===== config.mk =====
export PLATFORM = ihp-sg13g2
export DESIGN_NAME = load_store_unit
export DESIGN_NICKNAME = d
export VERILOG_FILES = /design/src/rtl/load_store_unit.sv
export SDC_FILE = /design/constraint.sdc
export NUM_CORES = 1
export LEC_CHECK = 0
export ABC_AREA = 1
export ABC_CLOCK_PERIOD_IN_PS = 1900
export BUFFER_PORTS_ARGS = -buffer_cell sg13g2_buf_2
export CAP_MARGIN = 20
export CORE_MARGIN = 18
export CORE_UTILIZATION = 43
export DETAILED_ROUTE_END_ITERATION = 16
export PLACE_DENSITY = 0.66
export SETUP_SLACK_MARGIN = 0.1
export SKIP_CTS_REPAIR_TIMING = 1
export SLEW_MARGIN = 10
export SYNTH_ARGS = -nofsm -noshare
export SYNTH_HDL_FRONTEND = slang
export SYNTH_SLANG_ARGS = --single-unit
export TNS_END_PERCENT = 1

===== constraint.sdc =====
create_clock -name clock -period 1.9 [get_ports clock]
set_clock_uncertainty 0.15 [all_clocks]
set_input_delay 0.19 -clock clock [delete_from_list [all_inputs] [get_ports clock]]
set_output_delay 0.19 -clock clock [all_outputs]
set_load 0.005 [all_outputs]

===== src/rtl/load_store_unit.sv =====
// Load/store unit: RISC-V width loads and stores against a single-port
// word memory with big-endian byte lanes. Sub-word stores are done as
// read-modify-write. Every output is a flop.
module load_store_unit (
  input  logic        clock,
  input  logic        reset_n,
  input  logic        req_valid,
  output logic        req_ready,
  input  logic        req_write,
  input  logic [2:0]  req_funct3,
  input  logic [31:0] req_addr,
  input  logic [31:0] req_wdata,
  output logic        resp_valid,
  input  logic        resp_ready,
  output logic [31:0] resp_rdata,
  output logic        resp_error,
  output logic [31:0] mem_addr,
  output logic        mem_write_enable,
  output logic [31:0] mem_write_data,
  input  logic [31:0] mem_read_data
);

  localparam int unsigned XLEN   = 32;
  localparam int unsigned F3W    = 3;
  localparam int unsigned OFFW   = 2;
  localparam int unsigned HALFW  = 16;

  localparam logic [F3W-1:0] F3_B  = 3'b000;
  localparam logic [F3W-1:0] F3_H  = 3'b001;
  localparam logic [F3W-1:0] F3_W  = 3'b010;
  localparam logic [F3W-1:0] F3_BU = 3'b100;
  localparam logic [F3W-1:0] F3_HU = 3'b101;

  typedef enum logic [1:0] {
    IDLE  = 2'd0,
    READ  = 2'd1,
    WRITE = 2'd2,
    RESP  = 2'd3
  } state_e;

  state_e state_q, state_d;

  logic            req_ready_q,  req_ready_d;
  logic            resp_valid_q, resp_valid_d;
  logic [XLEN-1:0] resp_rdata_q, resp_rdata_d;
  logic            resp_error_q, resp_error_d;
  logic [XLEN-1:0] mem_addr_q,   mem_addr_d;
  logic            mem_we_q,     mem_we_d;
  logic [XLEN-1:0] mem_wdata_q,  mem_wdata_d;

  // Latched request fields; the core may change req_* after accept.
  logic [F3W-1:0]   funct3_q, funct3_d;
  logic [OFFW-1:0]  off_q,    off_d;
  logic             write_q,  write_d;
  logic [HALFW-1:0] wdata_q,  wdata_d;

  logic accept_c;
  logic illegal_c;

  // Misaligned or unsupported width/direction combinations.
  function automatic logic req_illegal(input logic            write,
                                       input logic [F3W-1:0]  f3,
                                       input logic [OFFW-1:0] off);
    logic bad;
    bad = 1'b1;
    case (f3)
      F3_B:    bad = 1'b0;
      F3_H:    bad = off[0];
      F3_W:    bad = (off != 2'b00);
      F3_BU:   bad = write;
      F3_HU:   bad = write | off[0];
      default: bad = 1'b1;
    endcase
    return bad;
  endfunction

  // Extract and extend a load result; lane o sits at bits [31-8o -: 8].
  function automatic logic [XLEN-1:0] load_value(input logic [XLEN-1:0] word,
                                                 input logic [F3W-1:0]  f3,
                                                 input logic [OFFW-1:0] off);
    logic [XLEN-1:0]  b_sh;
    logic [XLEN-1:0]  h_sh;
    logic [7:0]       b;
    logic [HALFW-1:0] h;
    logic [XLEN-1:0]  res;
    b_sh = word >> {~off, 3'b000};
    h_sh = word >> {~off[1], 4'b0000};
    b    = b_sh[7:0];
    h    = h_sh[HALFW-1:0];
    case (f3)
      F3_B:    res = {{24{b[7]}}, b};
      F3_BU:   res = {24'h000000, b};
      F3_H:    res = {{16{h[15]}}, h};
      F3_HU:   res = {16'h0000, h};
      default: res = word;
    endcase
    return res;
  endfunction

  // Replace only the addressed lanes of the word read from memory.
  function automatic logic [XLEN-1:0] merge_store(input logic [XLEN-1:0]  word,
                                                  input logic             is_half,
                                                  input logic [OFFW-1:0]  off,
                                                  input logic [HALFW-1:0] wd);
    logic [XLEN-1:0] mask;
    logic [XLEN-1:0] ins;
    if (is_half) begin
      mask = 32'h0000_FFFF << {~off[1], 4'b0000};
      ins  = {16'h0000, wd} << {~off[1], 4'b0000};
    end else begin
      mask = 32'h0000_00FF << {~off, 3'b000};
      ins  = {24'h000000, wd[7:0]} << {~off, 3'b000};
    end
    return (word & ~mask) | ins;
  endfunction

  assign accept_c  = req_valid & req_ready_q;
  assign illegal_c = req_illegal(req_write, req_funct3, req_addr[OFFW-1:0]);

  // Next-state and registered-output computation.
  always_comb begin
    state_d      = state_q;
    resp_valid_d = resp_valid_q;
    resp_rdata_d = resp_rdata_q;
    resp_error_d = resp_error_q;
    mem_addr_d   = mem_addr_q;
    mem_we_d     = 1'b0;
    mem_wdata_d  = mem_wdata_q;
    funct3_d     = funct3_q;
    off_d        = off_q;
    write_d      = write_q;
    wdata_d      = wdata_q;

    unique case (state_q)
      IDLE: begin
        if (accept_c) begin
          funct3_d = req_funct3;
          off_d    = req_addr[OFFW-1:0];
          write_d  = req_write;
          wdata_d  = req_wdata[HALFW-1:0];
          if (illegal_c) begin
            state_d      = RESP;
            resp_valid_d = 1'b1;
            resp_error_d = 1'b1;
            resp_rdata_d = '0;
          end else begin
            mem_addr_d = {req_addr[XLEN-1:OFFW], 2'b00};
            if (req_write && (req_funct3 == F3_W)) begin
              state_d     = WRITE;
              mem_we_d    = 1'b1;
              mem_wdata_d = req_wdata;
            end else begin
              state_d = READ;
            end
          end
        end
      end
      READ: begin
        if (write_q) begin
          state_d     = WRITE;
          mem_we_d    = 1'b1;
          mem_wdata_d = merge_store(mem_read_data, funct3_q[0], off_q, wdata_q);
        end else begin
          state_d      = RESP;
          resp_valid_d = 1'b1;
          resp_error_d = 1'b0;
          resp_rdata_d = load_value(mem_read_data, funct3_q, off_q);
        end
      end
      WRITE: begin
        state_d      = RESP;
        resp_valid_d = 1'b1;
        resp_error_d = 1'b0;
        resp_rdata_d = '0;
      end
      RESP: begin
        if (resp_ready) begin
          state_d      = IDLE;
          resp_valid_d = 1'b0;
        end
      end
      default: state_d = IDLE;
    endcase

    req_ready_d = (state_d == IDLE);
  end

  // State and output registers.
  always_ff @(posedge clock or negedge reset_n) begin
    if (!reset_n) begin
      state_q      <= IDLE;
      req_ready_q  <= 1'b1;
      resp_valid_q <= 1'b0;
      resp_rdata_q <= '0;
      resp_error_q <= 1'b0;
      mem_addr_q   <= '0;
      mem_we_q     <= 1'b0;
      mem_wdata_q  <= '0;
      funct3_q     <= '0;
      off_q        <= '0;
      write_q      <= 1'b0;
      wdata_q      <= '0;
    end else begin
      state_q      <= state_d;
      req_ready_q  <= req_ready_d;
      resp_valid_q <= resp_valid_d;
      resp_rdata_q <= resp_rdata_d;
      resp_error_q <= resp_error_d;
      mem_addr_q   <= mem_addr_d;
      mem_we_q     <= mem_we_d;
      mem_wdata_q  <= mem_wdata_d;
      funct3_q     <= funct3_d;
      off_q        <= off_d;
      write_q      <= write_d;
      wdata_q      <= wdata_d;
    end
  end

  assign req_ready        = req_ready_q;
  assign resp_valid       = resp_valid_q;
  assign resp_rdata       = resp_rdata_q;
  assign resp_error       = resp_error_q;
  assign mem_addr         = mem_addr_q;
  assign mem_write_enable = mem_we_q;
  assign mem_write_data   = mem_wdata_q;

endmodule

==> run metrics, run 1 <==
final hold violations 1; TritonCTS Sinks 122; antenna-violating nets left 0; simple logic cell fraction of the synthesized area 26.69%; compound-gate portion of the synthesized area 11.00%; Slew Limit Fails 0; layout cell share with drive strength beyond 1 30.06%; Lkg Pwr 822.8 nW; Initial Utilization 43.31%; Congestion Overflow GR 0; max-fanout violation count 1; final wirelength 33910 um; sequential fraction of the synthesis area 49.67%; most frequent cell after synthesis nand2_1; crit path time final 1.619 ns; DP Area 13920 um^2; largest cells by area after synthesis dfrbpq_1 (50%), nand2_1 (14%), nand2_2 (5.7%), mux2_1 (4.5%), o21ai_1 (4.0%); violated checks hold timing, fanout limit; diodes inserted 0; TNS Setup 0 ns; Seq cells post-synth 122; Worst Tran Pin Value 0.3656 ns; standard-cell rows 44; post-synthesis cell count 783; post-place setup slack 0.3172 ns; Crit path required time 2.00 ns; largest family of logic cells by synthesized area simple AND/OR/NAND/NOR gates; Die H 203.3 um; Arr. time, crit path 1.72 ns; critical path cell sequence dlygate4sd3_1 > buf_2 > nor2b_1 > nand2_1 > nand2_1 > inv_1 > a21oi_2 > buf_8 > buf_2 > nand2_2 > nand2_2; Fmax achieved 617.7 MHz; cts bufs inserted 49; final instance area 16730 um^2; placed cells 1028; Port Buffers 201; number of remaining DRC errors 0; post-synth top area cell dfrbpq_1; Worst-Skew Late Latency 0.37 ns; setup ws final 0.2810 ns; first-pass GRT wire length 47270 um; # IOs 204; routability congestion estimate from global placement 0.5496; fillers 1502; Design Power 12.72 mW; max-cap violations 0; GR Util Metal4 0.06475%; Post-synth top flop dfrbpq_1; Yosys warnings 1; Metal3 Usage GRT 16.62%; list of most frequent post-synthesis cells nand2_1 (236), dfrbpq_1 (122), nand2_2 (63); Vias/cell 5.739; DRT Pass-1 Iters 5; Hold Path Class primary input to flop; CTS tree done; area delta synth->final 39.04%; final worst-path cycle share 85.21%; RSZ-0062 raised after global routing no; H-Tree Depth 5; P per Cell Area 760.5 nW/um^2; Synth cell types 27; most used routing layer Metal2; critical path capture point type flop; largest fanout on the critical path 8; CP Class primary input to flop; crit path launch type primary input; Cell Area, Synth 12030 um^2; Worst-path clk slew 0.02 ns; root buffer cell buf_8; final non-filler cell total 1161; number of global-route vias before repair 6591; dpl hpwl 25270 um; largest net degree at the start of global routing 17; Final Setup Violations 0; Max stage delay on crit path 0.36 ns; Taps Inserted 0; Core Region 27780 um^2; Max IR drop VDD 31540 uV; Tot GR Track Use 10.27%; die area 41320 um^2; Max Root-Sink Buffers 3; WL/cell 29.20 um; outcome complete, but fails checks; relative slew slack 85.42%; die extent in x 203.3 um; Yosys top cell area share 49.67%; Mapped Avg Cell Area 15.37 um^2; post-layout net count 1261; post-synthesis xor/xnor area fraction 0%; hold slack -0.003079 ns; CP max stage cell dlygate4sd3_1; initial antenna violation count 0; DRT iter0 DRCs 429; proportion of synthesized area in mux cells 4.524%; GRT Metal2 Usage 25.39%; vias 6663
-- kinds of logic after synthesis --
| logic type | count (synthesis) |
|---|---|
| and+or+nand+nor | 390 |
| buffers and inverters | 103 |
| DFF | 122 |
| muxes | 30 |
| AOI/OAI and AO/OA | 137 |
| other | 1 |
-- stage by stage --
| stage | hold WS [ns] | utilization, % |
|---|---|---|
| 2_1_floorplan | 0.1179 | - |
| 3_3_place_gp | 0.1256 | 50.10 |
| 3_5_place_dp | 0.1274 | 50.10 |
| 4_1_cts | -0.1627 | 55.64 |
| 5_1_grt | -0.001701 | 60.22 |
| 6_report | -0.003079 | 60.22 |
-- where the power goes --
| part | switching (mW) | internal (mW) |
|---|---|---|
| clock | 1.02 | 2.50 |
| sequential | 0.431 | 5.03 |
| combinational | 2.14 | 1.60 |
| total | 3.59 | 9.13 |
-- area by class of cell --
cell class,count,area [um^2],area share (%)
Sequential cell,122,5977,35.72
Multi-Input combinational cell,557,5080,30.37
Timing Repair Buffer,368,3783,22.61
Clock buffer,49,1504,8.990
Inverter,57,339.3,2.028
Clock inverter,6,32.66,0.1952
Tie cell,2,14.52,0.08676
-- layout by cell type, fill, tap and decap left out, types with 2 or more instances in the layout --
cell / count
nor2_2: 10
nand3_1: 30
nand2_1: 236
buf_2: 214
inv_2: 4
dlygate4sd3_1: 78
tielo: 2
buf_16: 16
nor3_1: 3
nor2b_2: 2
a21oi_1: 41
buf_8: 34
o21ai_1: 53
inv_1: 55
inv_4: 4
dfrbpq_1: 122
nand2b_1: 3
nor2b_1: 10
a22oi_1: 42
nand2_2: 63
nor2_1: 29
buf_1: 75
mux2_1: 30
-- flip-flops by register name, indices dropped and copies added (netlist names) --
name	cells
wdata_q	16
resp_valid	1
mem_addr	30
req_ready	1
resp_error	1
mem_write_enable	1
resp_rdata	32
funct3_q	3
state_q	2
write_q	1
off_q	2
mem_write_data	32
-- critical path, delay by kind of cell --
family | cells | cell delay [ns]
AND/OR/NAND/NOR | 5 | 0.59
AO/OA/AOI/OAI | 1 | 0.13
buffers and inverters | 5 | 0.80
-- metal layers --
metal	wire, um	share of wire (%)
Metal4	1170	3.5
Metal2	17910	53
Metal3	14830	44
Metal5	0	0
-- final timing paths --
check | slack (ns) | cells after the start | end | from
worst max-delay path | 0.28 | 11 | mem_write_data[20] | req_valid
worst min-delay path | -0.003 | 5 | resp_rdata[22] | mem_read_data[22]
worst max register to register | 0.31 | 9 | mem_write_data[20] | state_q[0]
worst min register to register | 0.13 | 2 | resp_rdata[16] | resp_rdata[16]
max in group asynchronous | 0.73 | 4 | resp_rdata[24] | reset_n
min in group asynchronous | 0.31 | 2 | mem_write_data[23] | reset_n
(Power assumes the default switching activity.)
==> run 2, diff against run 1 <==
--- a/config.mk
+++ b/config.mk
@@ -9,10 +9,12 @@
 export ABC_CLOCK_PERIOD_IN_PS = 1900
 export BUFFER_PORTS_ARGS = -buffer_cell sg13g2_buf_2
 export CAP_MARGIN = 20
+export CELL_PAD_IN_SITES_DETAIL_PLACEMENT = 1
+export CELL_PAD_IN_SITES_GLOBAL_PLACEMENT = 1
 export CORE_MARGIN = 18
-export CORE_UTILIZATION = 43
+export CORE_UTILIZATION = 37
 export DETAILED_ROUTE_END_ITERATION = 16
-export PLACE_DENSITY = 0.66
+export PLACE_DENSITY = 0.73
 export SETUP_SLACK_MARGIN = 0.1
 export SKIP_CTS_REPAIR_TIMING = 1
 export SLEW_MARGIN = 10
==> run metrics, run 2 (synthesized netlist as in run 1, its figures left out) <==
Crit path required time 2.01 ns; CTS tree done; Slew Limit Fails 0; GRT Metal2 Usage 23.28%; vias 6710; die area 46800 um^2; most used routing layer Metal2; dpl hpwl 27410 um; # IOs 204; Final Setup Violations 0; Port Buffers 201; most common cell after layout, fill and taps aside nand2_1; H-Tree Depth 5; routability congestion estimate from global placement 0.5586; max-fanout violation count 1; cts bufs inserted 49; Initial Utilization 37.63%; diodes inserted 0; Reg area 5977 um^2; Tot GR Track Use 9.714%; Core Util, Final 52.51%; layout cell share with drive strength beyond 1 29.91%; post-layout net count 1260; Fmax achieved 596.9 MHz; DRT iter0 DRCs 324; Max Root-Sink Buffers 3; violated checks hold timing, fanout limit; number of global-route vias before repair 6857; Worst-path clk slew 0.02 ns; max-cap violations 0; area delta synth->final 39.55%; Congestion Overflow GR 0; antenna-violating nets left 0; placed cells 1024; CP Class primary input to flop; setup ws final 0.2246 ns; worst flop-to-flop path startpoint state_q[0]; largest fanout on the critical path 8; area of the multi-input gates 5084 um^2; Metal3 Usage GRT 16.31%; hold slack -0.01387 ns; number of remaining DRC errors 0; Arr. time, crit path 1.78 ns; GR Util Metal4 0%; Vias/cell 5.784; commonest non-fill, non-tap cells in the layout nand2_1 (235), buf_2 (208), dfrbpq_1 (122); final wirelength 37170 um; fillers 2176; Max IR drop VDD 15150 uV; Setup crit start req_funct3[1]; first-pass GRT wire length 51030 um; Taps Inserted 0; largest net degree at the start of global routing 17; TNS Setup 0 ns; relative slew slack 88.23%; standard-cell rows 47; Worst Tran Pin Value 0.2951 ns; DRT Pass-1 Iters 4; hold path startpoint mem_read_data[20]; Hold Path Class primary input to flop; TritonCTS Sinks 122; final worst-path cycle share 88.18%; Core Region 31980 um^2; root buffer cell buf_8; RSZ-0062 raised after global routing no; initial antenna violation count 0; outcome complete, but fails checks; crit path launch type primary input; post-place setup slack 0.2057 ns; Die H 216.3 um; final non-filler cell total 1160; critical path capture point type flop; final hold violations 6; Worst-Skew Late Latency 0.38 ns; Lkg Pwr 974.6 nW; crit path time final 1.675 ns; WL/cell 32.05 um; P per Cell Area 766.4 nW/um^2; die extent in x 216.3 um
## run 2: cell count changes in the layout (fill, tap and decap cells not counted)
cell | previous run | this run
buf_2 | 214 | 208
buf_8 | 34 | 37
dlygate4sd3_1 | 78 | 81
buf_1 | 75 | 74
nand2_1 | 236 | 235
nand2_2 | 63 | 64
## run 2: layout make-up
cell class                 count  share of cell area, %
clock buffer                  49                  8.957
clock inverter                 6                 0.1945
inverter                      57                  2.021
multi-input combinational    557                  30.28
sequential                   122                  35.59
tie                            2                0.08644
timing repair buffer         367                  22.87
## run 2: critical path, cell delays in order
cell	delay, ns
dlygate4sd3_1	0.36
buf_2	0.11
nor2_1	0.09
nor2_1	0.07
nor2b_2	0.06
nand2_1	0.14
nor2_2	0.17
buf_1	0.20
buf_2	0.19
mux2_1	0.20
## run 2: per-layer routing
layer   part of all wire [%]  wire length (um)
Metal3                    44             16480
Metal4                   3.2              1180
Metal2                    52             19510
Metal5                0.0027                 1
## run 2: where the power goes
| group | internal, mW | switching, mW |
|---|---|---|
| logic | 1.61 | 2.25 |
| clock network | 2.50 | 1.05 |
| registers | 5.03 | 0.429 |
| total | 9.15 | 3.72 |
## run 2: metrics by stage
step	cell area, um^2	power (mW)
6_report	16790	12.87
5_1_grt	16790	13.55
4_1_cts	15470	12.74
3_5_place_dp	13930	9.175
3_3_place_gp	13930	9.089
2_1_floorplan	12040	7.665
## run 2: final timing paths
path	cells past startpoint	slack, ns	to
setup / recovery	10	0.22	mem_addr[29]
hold / removal	5	-0.01	resp_rdata[20]
setup reg to reg	7	0.29	wdata_q[5]
hold reg to reg	2	0.13	resp_rdata[24]
max in group asynchronous	4	0.74	mem_addr[8]
min in group asynchronous	2	0.34	mem_write_data[21]
==> run 3, diff against run 2 <==
--- a/config.mk
+++ b/config.mk
@@ -11,7 +11,6 @@
 export CAP_MARGIN = 20
 export CELL_PAD_IN_SITES_DETAIL_PLACEMENT = 1
 export CELL_PAD_IN_SITES_GLOBAL_PLACEMENT = 1
-export CORE_MARGIN = 18
 export CORE_UTILIZATION = 37
 export DETAILED_ROUTE_END_ITERATION = 16
 export PLACE_DENSITY = 0.73
==> run metrics, run 3 (synthesized netlist as in run 1, its figures left out) <==
initial antenna violation count 0; worst-case reg-to-reg path depth 8; crit path launch type primary input; crit path time final 1.624 ns; Max IR drop VDD 20420 uV; most common cell after layout, fill and taps aside nand2_1; post-layout net count 1259; Tot GR Track Use 9.901%; clock network fraction of design power 27.7%; Slew Limit Fails 0; diodes inserted 0; final worst-path cycle share 85.50%; cts bufs inserted 49; Arr. time, crit path 1.71 ns; antenna-violating nets left 0; most used routing layer Metal2; max-cap violations 0; Sequential Power Share 42.5%; commonest non-fill, non-tap cells in the layout nand2_1 (236), buf_2 (205), dfrbpq_1 (122); Final Setup Violations 0; fillers 2182; Comb power frac 29.8%; root buffer cell buf_8; Die H 215.3 um; worst hold path depth 5; area of the multi-input gates 5080 um^2; largest fanout on the critical path 8; Congestion Overflow GR 0; Lkg Pwr 978.0 nW; die extent in x 215.3 um; critical path capture point type flop; RSZ-0062 raised after global routing no; Worst-Skew Late Latency 0.37 ns; largest net degree at the start of global routing 17; dpl hpwl 27720 um; Metal3 Usage GRT 16.74%; relative slew slack 85.34%; Fmax achieved 615.6 MHz; Hold Path Class primary input to flop; DRT Pass-1 Iters 4; first-pass GRT wire length 50940 um; number of remaining DRC errors 0; Core Region 31980 um^2; FF-to-FF setup slack 0.30 ns; CTS tree done; GRT Metal2 Usage 23.48%; Initial Utilization 37.63%; Max Root-Sink Buffers 3; outcome complete, but fails checks; layout cell share with drive strength beyond 1 29.51%; WHS Endpoint resp_rdata[20]; Worst-path clk slew 0.02 ns; Reg area 5977 um^2; # IOs 204; Pint 9.118 mW; hold path startpoint mem_read_data[20]; vias 6805; final hold violations 0; WL/cell 32.34 um; max-fanout violation count 1; P per Cell Area 770.8 nW/um^2; Taps Inserted 0; H-Tree Depth 5; standard-cell rows 47; TritonCTS Sinks 122; CP Class primary input to flop; Worst Tran Pin Value 0.3675 ns; die area 46370 um^2; final wirelength 37480 um; DRT iter0 DRCs 367; DP Area 13950 um^2; number of global-route vias before repair 6978; reg2reg end resp_rdata[31]; switching power of the nets 3.737 mW; area delta synth->final 38.60%; GR Util Metal4 0.009520%; Port Buffers 201; TNS Setup 0 ns; Vias/cell 5.871; routability congestion estimate from global placement 0.5496; switching share of power 29.07%; final instance area 16680 um^2; worst flop-to-flop path startpoint off_q[0]; Crit path required time 1.99 ns; violated checks fanout limit
run 3: metal layers:
layer   up-vias  wire (um)
Metal3      145      16550
Metal1     3386          -
Metal4        2       1332
Metal5        -         24
Metal2     3272      19570
run 3: worst max-delay path by stage:
stage / startpoint / end / slack [ns] / cells after the start
floorplan: state_q[0] / mem_write_data[27] / 0.75 / 9
global route: req_funct3[2] / resp_rdata[29] / 0.12 / 12
global placement: req_funct3[1] / resp_rdata[18] / 0.32 / 11
finish: req_funct3[2] / mem_addr[5] / 0.28 / 10
CTS: off_q[0] / resp_rdata[31] / 0.29 / 8
detailed placement: req_funct3[2] / resp_rdata[19] / 0.29 / 11
run 3: critical path, stage by stage:
cell and delay, ns:
dlygate4sd3_1 0.37, buf_2 0.11, nor2_1 0.08, nand2_1 0.06, nand2_1 0.06, nand2_1 0.14, nor2_2 0.21, buf_2 0.20
buf_8 0.12, mux2_1 0.18
run 3: power by group through the flow:
stage                     Combinational, mW  Clock [mW]  Sequential [mW]
final                                  3.83        3.56             5.47
after global routing                   4.27        3.72             5.56
after CTS                              3.72        3.55             5.45
after detailed placement               3.68           0             5.47
after global placement                 3.61           0             5.46
after floorplan                        2.30           0             5.37
run 3: final cells by class:
type / instances / area share [%]
clock buffers: 49 / 9.019
tie cells: 2 / 0.08703
inverters: 57 / 2.034
flip-flops and latches: 122 / 35.84
clock inverters: 6 / 0.1958
repair buffers: 366 / 22.37
multi-input cells: 557 / 30.46
run 3: per-stage QoR:
| step | utilization (%) | hold WS (ns) | cells | worst slack, ns | power, mW |
|---|---|---|---|---|---|
| 6_report | 52.15 | 0.00007766 | 1159 | 0.2755 | 12.86 |
| 5_1_grt | 52.15 | 0.002258 | 1159 | 0.1178 | 13.55 |
| 4_1_cts | 48.43 | -0.1711 | 1086 | 0.2903 | 12.72 |
| 3_5_place_dp | 43.62 | 0.1304 | 1031 | 0.2940 | 9.148 |
| 3_3_place_gp | 43.62 | 0.1251 | 1031 | 0.3202 | 9.067 |
| 2_1_floorplan | - | 0.1179 | 784 | 0.7479 | 7.665 |
